==> src/rtl/player_motion_pkg.sv <==
// Shared definitions for the player motion stage: phase encoding, packed
// player-state layout and the default playfield constants.
package player_pkg;

    typedef enum logic [1:0] {
        PH_LOAD     = 2'd0,
        PH_GROUNDED = 2'd1,
        PH_RISING   = 2'd2,
        PH_FALLING  = 2'd3
    } phase_e;

    localparam int POS_W = 10;
    localparam int SPD_W = 5;

    // Field order matches the 32-bit packing: {xPos,yPos,xSpeed,ySpeed,xDir,yDir}.
    // xdir 1 = moving right, ydir 1 = moving up.
    typedef struct packed {
        logic [POS_W-1:0] x;
        logic [POS_W-1:0] y;
        logic [SPD_W-1:0] xs;
        logic [SPD_W-1:0] ys;
        logic             xdir;
        logic             ydir;
    } pstate_t;

    localparam int LEFT_BOUND_DEF  = 144;
    localparam int RIGHT_BOUND_DEF = 784;
    localparam int TOP_BOUND_DEF   = 35;
    localparam int FLOOR_Y_DEF     = 450;
    localparam int SPRITE_W_DEF    = 32;
    localparam int JUMP_SPEED_DEF  = 12;
    localparam int MAX_FALL_DEF    = 10;

endpackage

==> src/rtl/player_motion_if.sv <==
// Control/state bundle between the game controller (master) and the
// player motion stage (slave).
interface player_motion_if;

    logic        tick;
    logic        restart;
    logic [31:0] init_state;
    logic        jump_btn;
    logic [31:0] player_state;
    logic        grounded;
    logic [1:0]  phase;

    modport master (
        output tick, restart, init_state, jump_btn,
        input  player_state, grounded, phase
    );

    modport slave (
        input  tick, restart, init_state, jump_btn,
        output player_state, grounded, phase
    );

endinterface

==> src/rtl/player_motion_x_mover.sv <==
// Horizontal auto-walk step: advance x by xSpeed in the current direction,
// clamp at the walls and bounce. Purely combinational.
module player_x_mover
    import player_pkg::*;
#(
    parameter int LEFT_BOUND  = LEFT_BOUND_DEF,
    parameter int RIGHT_BOUND = RIGHT_BOUND_DEF,
    parameter int SPRITE_W    = SPRITE_W_DEF
) (
    input  logic [POS_W-1:0] x_i,
    input  logic [SPD_W-1:0] xs_i,
    input  logic             xdir_i,
    output logic [POS_W-1:0] x_o,
    output logic             xdir_o
);

    localparam logic [10:0] X_MAX = 11'(RIGHT_BOUND - SPRITE_W);
    localparam logic [10:0] X_MIN = 11'(LEFT_BOUND);

    logic [10:0] x_sum;
    logic [10:0] x_diff;

    // One-bit-wider sum/difference so overflow and underflow are visible.
    always_comb begin
        x_sum  = {1'b0, x_i} + {6'b0, xs_i};
        x_diff = {1'b0, x_i} - {6'b0, xs_i};
        x_o    = x_i;
        xdir_o = xdir_i;
        if (xdir_i) begin
            if (x_sum >= X_MAX) begin
                x_o    = X_MAX[9:0];
                xdir_o = 1'b0;
            end else begin
                x_o = x_sum[9:0];
            end
        end else begin
            if (x_diff[10] || (x_diff <= X_MIN)) begin
                x_o    = X_MIN[9:0];
                xdir_o = 1'b1;
            end else begin
                x_o = x_diff[9:0];
            end
        end
    end

endmodule

==> src/rtl/player_motion.sv <==
// Per-frame player physics: loads the initial state, then on each tick moves
// the player horizontally (wall bounce) and vertically (jump/gravity/floor/
// ceiling). Optional feature macro: DOUBLE_JUMP_EN (one extra jump per
// airtime; when undefined an airborne jump request is held until landing).
//
//   state       | meaning
//   ------------+-------------------------------------------------
//   PH_LOAD     | copy init_state on the next clock, pick landing phase
//   PH_GROUNDED | on the floor, a pending jump request launches
//   PH_RISING   | moving up, speed decays by 1 per tick
//   PH_FALLING  | moving down, speed grows to MAX_FALL, lands on floor
module player_motion
    import player_pkg::*;
#(
    parameter int LEFT_BOUND  = LEFT_BOUND_DEF,
    parameter int RIGHT_BOUND = RIGHT_BOUND_DEF,
    parameter int TOP_BOUND   = TOP_BOUND_DEF,
    parameter int FLOOR_Y     = FLOOR_Y_DEF,
    parameter int SPRITE_W    = SPRITE_W_DEF,
    parameter int JUMP_SPEED  = JUMP_SPEED_DEF,
    parameter int MAX_FALL    = MAX_FALL_DEF
) (
    input  logic           sim_clk,
    input  logic           reset,
    player_motion_if.slave bus
);

    localparam logic [9:0]  FLOOR_Q = 10'(FLOOR_Y);
    localparam logic [10:0] FLOOR_W = 11'(FLOOR_Y);
    localparam logic [9:0]  TOP_Q   = 10'(TOP_BOUND);
    localparam logic [10:0] TOP_W   = 11'(TOP_BOUND);
    localparam logic [9:0]  JUMP_Q  = 10'(JUMP_SPEED);
    localparam logic [4:0]  JUMP_YS = 5'(JUMP_SPEED - 1);
    localparam logic [4:0]  MAXF_Q  = 5'(MAX_FALL);

    pstate_t     st_q;
    pstate_t     ld_state;
    phase_e      phase_q;
    phase_e      phase_d;
    logic        btn_q;
    logic        jump_req_q;
    logic        jump_req_d;
    logic        btn_rise;
    logic        req;
    logic        load_grounded;
    logic [9:0]  x_next;
    logic        xdir_next;
    logic [9:0]  y_d;
    logic [4:0]  ys_d;
    logic        ydir_d;
    logic [10:0] y_up;
    logic [10:0] y_dn;
    logic        take_jump;
    logic        air_jump;
    logic        go_fall;
    logic        go_land;
`ifdef DOUBLE_JUMP_EN
    logic        air_used_q;
    logic        air_used_d;
`endif

    assign btn_rise = bus.jump_btn & ~btn_q;
    // A rising edge coincident with a tick counts for that same tick.
    assign req      = jump_req_q | btn_rise;
    assign y_up     = {1'b0, st_q.y} - {6'b0, st_q.ys};
    assign y_dn     = {1'b0, st_q.y} + {6'b0, st_q.ys};

    player_x_mover #(
        .LEFT_BOUND  (LEFT_BOUND),
        .RIGHT_BOUND (RIGHT_BOUND),
        .SPRITE_W    (SPRITE_W)
    ) u_x_mover (
        .x_i    (st_q.x),
        .xs_i   (st_q.xs),
        .xdir_i (st_q.xdir),
        .x_o    (x_next),
        .xdir_o (xdir_next)
    );

    // Initial state as loaded: a spawn at or below the floor snaps onto it.
    always_comb begin
        ld_state      = pstate_t'(bus.init_state);
        load_grounded = 1'b0;
        if (ld_state.y >= FLOOR_Q) begin
            ld_state.y    = FLOOR_Q;
            ld_state.ys   = '0;
            load_grounded = 1'b1;
        end
    end

    // Vertical step for the current phase, evaluated every cycle, applied on tick.
    always_comb begin
        y_d       = st_q.y;
        ys_d      = st_q.ys;
        ydir_d    = st_q.ydir;
        go_fall   = 1'b0;
        go_land   = 1'b0;
        air_jump  = 1'b0;
`ifdef DOUBLE_JUMP_EN
        air_jump  = req & ~air_used_q &
                    ((phase_q == PH_RISING) | (phase_q == PH_FALLING));
`endif
        take_jump = air_jump | ((phase_q == PH_GROUNDED) & req);
        if (take_jump) begin
            y_d    = st_q.y - JUMP_Q;
            ys_d   = JUMP_YS;
            ydir_d = 1'b1;
        end else begin
            case (phase_q)
                PH_RISING: begin
                    if (y_up[10] || (y_up < TOP_W)) begin
                        y_d     = TOP_Q;
                        ys_d    = '0;
                        ydir_d  = 1'b0;
                        go_fall = 1'b1;
                    end else begin
                        y_d  = y_up[9:0];
                        ys_d = (st_q.ys == 5'd0) ? 5'd0 : st_q.ys - 5'd1;
                        if (ys_d == 5'd0) begin
                            ydir_d  = 1'b0;
                            go_fall = 1'b1;
                        end
                    end
                end
                PH_FALLING: begin
                    if (y_dn >= FLOOR_W) begin
                        y_d     = FLOOR_Q;
                        ys_d    = '0;
                        go_land = 1'b1;
                    end else begin
                        y_d  = y_dn[9:0];
                        ys_d = (st_q.ys >= MAXF_Q) ? MAXF_Q : st_q.ys + 5'd1;
                    end
                end
                default: ;
            endcase
        end
    end

    // Phase register.
    always_ff @(posedge sim_clk or posedge reset) begin
        if (reset) begin
            phase_q <= PH_LOAD;
        end else begin
            phase_q <= phase_d;
        end
    end

    // Next phase: restart wins, LOAD always resolves in one clock, motion on tick.
    always_comb begin
        phase_d = phase_q;
        if (bus.restart) begin
            phase_d = PH_LOAD;
        end else if (phase_q == PH_LOAD) begin
            phase_d = load_grounded ? PH_GROUNDED : PH_FALLING;
        end else if (bus.tick) begin
            if (take_jump) begin
                phase_d = PH_RISING;
            end else if (go_fall) begin
                phase_d = PH_FALLING;
            end else if (go_land) begin
                phase_d = PH_GROUNDED;
            end
        end
    end

    // Jump request bookkeeping: cleared on (re)load or when a tick consumes it.
    always_comb begin
        jump_req_d = req;
        if (bus.restart || (phase_q == PH_LOAD)) begin
            jump_req_d = 1'b0;
        end else if (bus.tick && take_jump) begin
            jump_req_d = 1'b0;
        end
    end

`ifdef DOUBLE_JUMP_EN
    // Air-jump allowance: used by an airborne jump, restored on landing or load.
    always_comb begin
        air_used_d = air_used_q;
        if (bus.restart || (phase_q == PH_LOAD)) begin
            air_used_d = 1'b0;
        end else if (bus.tick && air_jump) begin
            air_used_d = 1'b1;
        end else if (bus.tick && go_land) begin
            air_used_d = 1'b0;
        end
    end

    // Air-jump allowance register.
    always_ff @(posedge sim_clk or posedge reset) begin
        if (reset) begin
            air_used_q <= 1'b0;
        end else begin
            air_used_q <= air_used_d;
        end
    end
`endif

    // Player state, button history and pending jump registers.
    always_ff @(posedge sim_clk or posedge reset) begin
        if (reset) begin
            st_q       <= '0;
            btn_q      <= 1'b0;
            jump_req_q <= 1'b0;
        end else begin
            btn_q      <= bus.jump_btn;
            jump_req_q <= jump_req_d;
            if (!bus.restart) begin
                if (phase_q == PH_LOAD) begin
                    st_q <= ld_state;
                end else if (bus.tick) begin
                    st_q <= '{x: x_next, y: y_d, xs: st_q.xs, ys: ys_d,
                              xdir: xdir_next, ydir: ydir_d};
                end
            end
        end
    end

    // Outputs are straight from registers, so reset is visible immediately.
    always_comb begin
        bus.player_state = st_q;
        bus.grounded     = (phase_q == PH_GROUNDED);
        bus.phase        = phase_q;
    end

endmodule

==> src/flat_wrapper.sv <==
// flat-port wrapper written by rule: the top's interface ports become plain ports
module player_motion_flat import player_pkg::*;
#(
    parameter int LEFT_BOUND  = LEFT_BOUND_DEF,
    parameter int RIGHT_BOUND = RIGHT_BOUND_DEF,
    parameter int TOP_BOUND   = TOP_BOUND_DEF,
    parameter int FLOOR_Y     = FLOOR_Y_DEF,
    parameter int SPRITE_W    = SPRITE_W_DEF,
    parameter int JUMP_SPEED  = JUMP_SPEED_DEF,
    parameter int MAX_FALL    = MAX_FALL_DEF
)
  (sim_clk, reset, bus_tick, bus_restart, bus_init_state, bus_jump_btn, bus_player_state, bus_grounded, bus_phase);
  player_motion_if bus_i ();
  input  logic sim_clk;
  input  logic reset;
  input wire logic [$bits(bus_i.tick)-1:0] bus_tick;
  input wire logic [$bits(bus_i.restart)-1:0] bus_restart;
  input wire logic [$bits(bus_i.init_state)-1:0] bus_init_state;
  input wire logic [$bits(bus_i.jump_btn)-1:0] bus_jump_btn;
  output wire logic [$bits(bus_i.player_state)-1:0] bus_player_state;
  output wire logic [$bits(bus_i.grounded)-1:0] bus_grounded;
  output wire logic [$bits(bus_i.phase)-1:0] bus_phase;
  assign bus_i.tick = bus_tick;
  assign bus_i.restart = bus_restart;
  assign bus_i.init_state = bus_init_state;
  assign bus_i.jump_btn = bus_jump_btn;
  assign bus_player_state = bus_i.player_state;
  assign bus_grounded = bus_i.grounded;
  assign bus_phase = bus_i.phase;
  player_motion #(.LEFT_BOUND(LEFT_BOUND), .RIGHT_BOUND(RIGHT_BOUND), .TOP_BOUND(TOP_BOUND), .FLOOR_Y(FLOOR_Y), .SPRITE_W(SPRITE_W), .JUMP_SPEED(JUMP_SPEED), .MAX_FALL(MAX_FALL)) u_core (.sim_clk(sim_clk), .reset(reset), .bus(bus_i));
endmodule
==> config.mk <==
export PLATFORM = asap7
export DESIGN_NAME = player_motion_flat
export DESIGN_NICKNAME = d
export VERILOG_FILES = /design/src/rtl/player_motion_pkg.sv /design/src/rtl/player_motion_if.sv /design/src/rtl/player_motion_x_mover.sv /design/src/rtl/player_motion.sv /design/src/flat_wrapper.sv
export SDC_FILE = /design/constraint.sdc
export NUM_CORES = 1
export LEC_CHECK = 0
export BUFFER_PORTS_ARGS = -buffer_cell BUFx2_ASAP7_75t_R
export CAP_MARGIN = 20
export CORE_UTILIZATION = 54
export CORNER = BC
export DETAILED_ROUTE_END_ITERATION = 7
export PLACE_DENSITY = 0.78
export SYNTH_ARGS = -nofsm -noshare
export SYNTH_HDL_FRONTEND = slang
export SYNTH_HIERARCHICAL = 1
export SYNTH_MINIMUM_KEEP_SIZE = 0
export SYNTH_SLANG_ARGS = --single-unit
==> constraint.sdc <==
# times in ps, capacitances in fF
create_clock -name sim_clk -period 335 [get_ports sim_clk]
set_input_delay 67 -clock sim_clk [delete_from_list [all_inputs] [get_ports sim_clk]]
set_output_delay 67 -clock sim_clk [all_outputs]
set_load 2 [all_outputs]
==> metrics.txt <==
status finished with violations; failing checks negative setup slack; total inserted antenna cells 0; initial drt markers about 90; DRT Pass-1 Iters 4; sw frac 0.466; ys async rst share 1.00; filler instances around 650; Port Buffers about 70; Pins Over Slew Limit 0; Detail Route Antenna Nets 0; Routed WL 1.57 mm; reg2reg setup slack -4 ps; VDD IR-drop max 0.0161 V; Post-Place Setup Slack -7.03 ps; CTS max path bufs 2; #FFs+latches synth 36; sequential share of power 0.121; CTS clock-pin slew for the worst setup and hold paths ~19 ps; Multi-input gate area 45.8 sq um; Top-Level Pins just over 70; unrepaired setup endpoints after global routing true; number of global-route vias before repair 5102; GRT Total Usage 0.113; Hold Crit Class input port to flop; M3 usage 0.222; Worst setup SP type flop; CTS sink cnt 36; DP HPWL between 1 and 1.5 mm; area grow syn2layout 17.0%; # setup viols final 3; Internal approximately 1.4 mW; worst path buffer plus inverter count 4; Psw approximately 1.2 mW; Power Density 33800 nW/um^2; post-synthesis cell count 540; Clock Latency Late Sink between 40 and 50 ps; Core ar. 118 sq um; WL per Instance 2.11 microns; clock power share 0.047; Worst Hold Slack 22.5 ps; die boundary height 13.0 microns; CP arrival approximately 380 ps; hold path depth 1; final worst slack -3.68 ps; NumNets Final between 700 and 800; cell area after layout 76.5 sq um; relative slew slack 0.688; Ys Warns 34; Top Usage Layer GRT M2; M4 usage in global routing 0.0306; Die X around 13 microns; Site Rows 40; Crit path max-delay family simple AND/OR/NAND/NOR gates; first-pass GRT wire length 2.48 mm; crit path time final between 300 and 400 ps; R2R Path End u_core/bus.player_state[4]$_DFFE_PP0P_; Cell Area, Placed around 74 sq um; pin count of the biggest net entering global routing 37; Peak Freq 2.95 GHz; Max Cap Violations 0; TNS Setup -6.77 ps; r2r startpoint u_core/bus.player_state[2]$_DFFE_PP0P_; critical path type flop to flop; end of the worst hold path u_core/btn_q$_DFF_PP0_; Pleak 45.6 nW; Worst path max stage delay ~47 ps; share of layout cells above drive strength 1 0.452; root buffer cell BUFx4; min-delay src bus_jump_btn; leading cell types in the layout, fill and taps excluded 71 x BUFx2, 55 x AO21x1, 49 x INVx1; Avg Cell Area, Syn 0.121 sq um; sequential fraction of the synthesis area 0.209; crit end category flop; CP required 375 ps; gpl congestion around 0.60; Final Hold Fails 0; Unique masters post-synth 53; Reg area 13.6 sq um; Initial Utilization 0.552; fin crit share 1.01; Vias 5586; CTS Buf Count 5; overflow left after global routing 0; Critical Path, Cell by Cell OR2x6, FAx1, INVx1, MAJx2, MAJx2, INVx2, FAx1, BUFx3, OA21x2, OR4x1, OAI21x1, OR2x6, INVx1, AND4x1, OR3x1, OA211x2; crit path max fanout 8; die area 169 sq um; worst slew pin tran 99.9 ps; drt via density around 7.5; combinational power share 0.832; detailed-route DRC error count 0; TritonCTS clock tree done; GRT M2 Usage 0.272; r2r worst-path depth 16; most common cell after layout, fill and taps aside BUFx2; synthesized area 65.4 sq um; Layout Skew 3.16 ps; Main synth FF type DFFASRHQNx1; H-tree lvl count 2; slowest CP cell DFFASRHQNx1
-- flip-flops by register name (all words and copies together), names as in the netlist --
register                 flops
u_core/btn_q                 1
u_core/bus.phase             2
u_core/jump_req_q            1
u_core/bus.player_state     32
-- power groups by stage --
| stage | combinational (mW) | sequential, mW | clock (mW) |
|---|---|---|---|
| 3_5_place_dp | 2.08 | 0.316 | 0 |
| 3_3_place_gp | 2.05 | 0.315 | 0 |
| 2_1_floorplan | 1.83 | 0.299 | 0 |
| 4_1_cts | 2.09 | 0.312 | 0.121 |
| 5_1_grt | 2.23 | 0.316 | 0.126 |
| 6_report | 2.15 | 0.313 | 0.121 |
-- final cells by class --
cell class / count / share of cell area
multi-input cells: 408 / 0.598
flip-flops and latches: 36 / 0.178
repair buffers: 117 / 0.120
inverters: 61 / 0.0398
well taps: 80 / 0.0305
tie cells: 36 / 0.0206
clock buffers: 6 / 0.00972
clock inverters: 2 / 0.00210
-- layer usage --
layer / up-vias / part of all wire / wire length [microns]
M3: 427 / 0.48 / 748
M6: 0 / 0 / 0
M1: 2093 / - / -
M5: 0 / 0.031 / 48
M2: 3013 / 0.36 / 565
M4: 53 / 0.13 / 211
M7: - / 0 / 0
-- repair_timing --
action	CTS	global route
endpoints found under the hold margin	0	0
pin swaps	3	9
setup buffers	1	8
endpoints found under the setup margin	4	14
gates resized for setup	1	4
hold buffers	0	0
cloned	0	1
-- through the flow --
step | instances | power (mW) | utilization
floorplan | 575 | 2.13 | -
CTS | 737 | 2.52 | 0.637
global route | 746 | 2.67 | 0.646
finish | 746 | 2.59 | 0.646
global placement | 728 | 2.37 | 0.628
detailed placement | 728 | 2.40 | 0.628
-- cells by family after synthesis --
| kind of cell | Yosys count | synth area share |
|---|---|---|
| xor gates and xnor gates | 30 | 0.0740 |
| other | 1 | 0.000669 |
| buffers and inverters | 96 | 0.0970 |
| AOI/OAI and AO/OA | 189 | 0.342 |
| adders and majority gates | 14 | 0.0348 |
| DFF | 36 | 0.209 |
| and+or+nand+nor | 174 | 0.243 |
-- synthesized netlist by cell type (all sizes together), types with 2 or more instances --
master      n  area share
DFFASRHQN  36        0.21
MAJ         8       0.016
OA31        4       0.013
OR2        26       0.036
AO32        7       0.012
BUF        35       0.051
AND2       30       0.041
AO22        7       0.014
AND3       30       0.040
OA21       35       0.055
AOI221      2      0.0062
NAND2      34       0.045
XNOR2      21       0.052
AO211       3       0.011
AOI21      17       0.030
NOR2       22       0.029
AO21       56       0.075
OA211      18       0.032
OAI22       2      0.0045
XOR2        9       0.022
AO31        3       0.011
OR4         5      0.0078
AOI211      7       0.019
AO221      11       0.025
AND4        6      0.0098
INV        61       0.046
AND5        2      0.0036
OAI21      12       0.021
NOR3        2      0.0049
OR3        15       0.020
FA          6       0.019
OA22        2      0.0045
-- worst max-delay path by stage --
stage                                                         end                               startpoint  slack, ps  depth (start not counted)
final                      u_core/bus.player_state[4]$_DFFE_PP0P_   u_core/bus.player_state[2]$_DFFE_PP0P_         -4                         16
after global placement     u_core/bus.player_state[3]$_DFFE_PP0P_   u_core/bus.player_state[2]$_DFFE_PP0P_       -0.2                         15
after detailed placement   u_core/bus.player_state[4]$_DFFE_PP0P_   u_core/bus.player_state[2]$_DFFE_PP0P_         -7                         16
after CTS                 u_core/bus.player_state[29]$_DFFE_PP0P_   u_core/bus.player_state[8]$_DFFE_PP0P_        0.4                         14
after floorplan            u_core/bus.player_state[3]$_DFFE_PP0P_  u_core/bus.player_state[12]$_DFFE_PP0P_        -21                         17
after global routing       u_core/bus.player_state[4]$_DFFE_PP0P_   u_core/bus.player_state[2]$_DFFE_PP0P_        -11                         16
No activity file was read; power rests on OpenSTA's default activity.
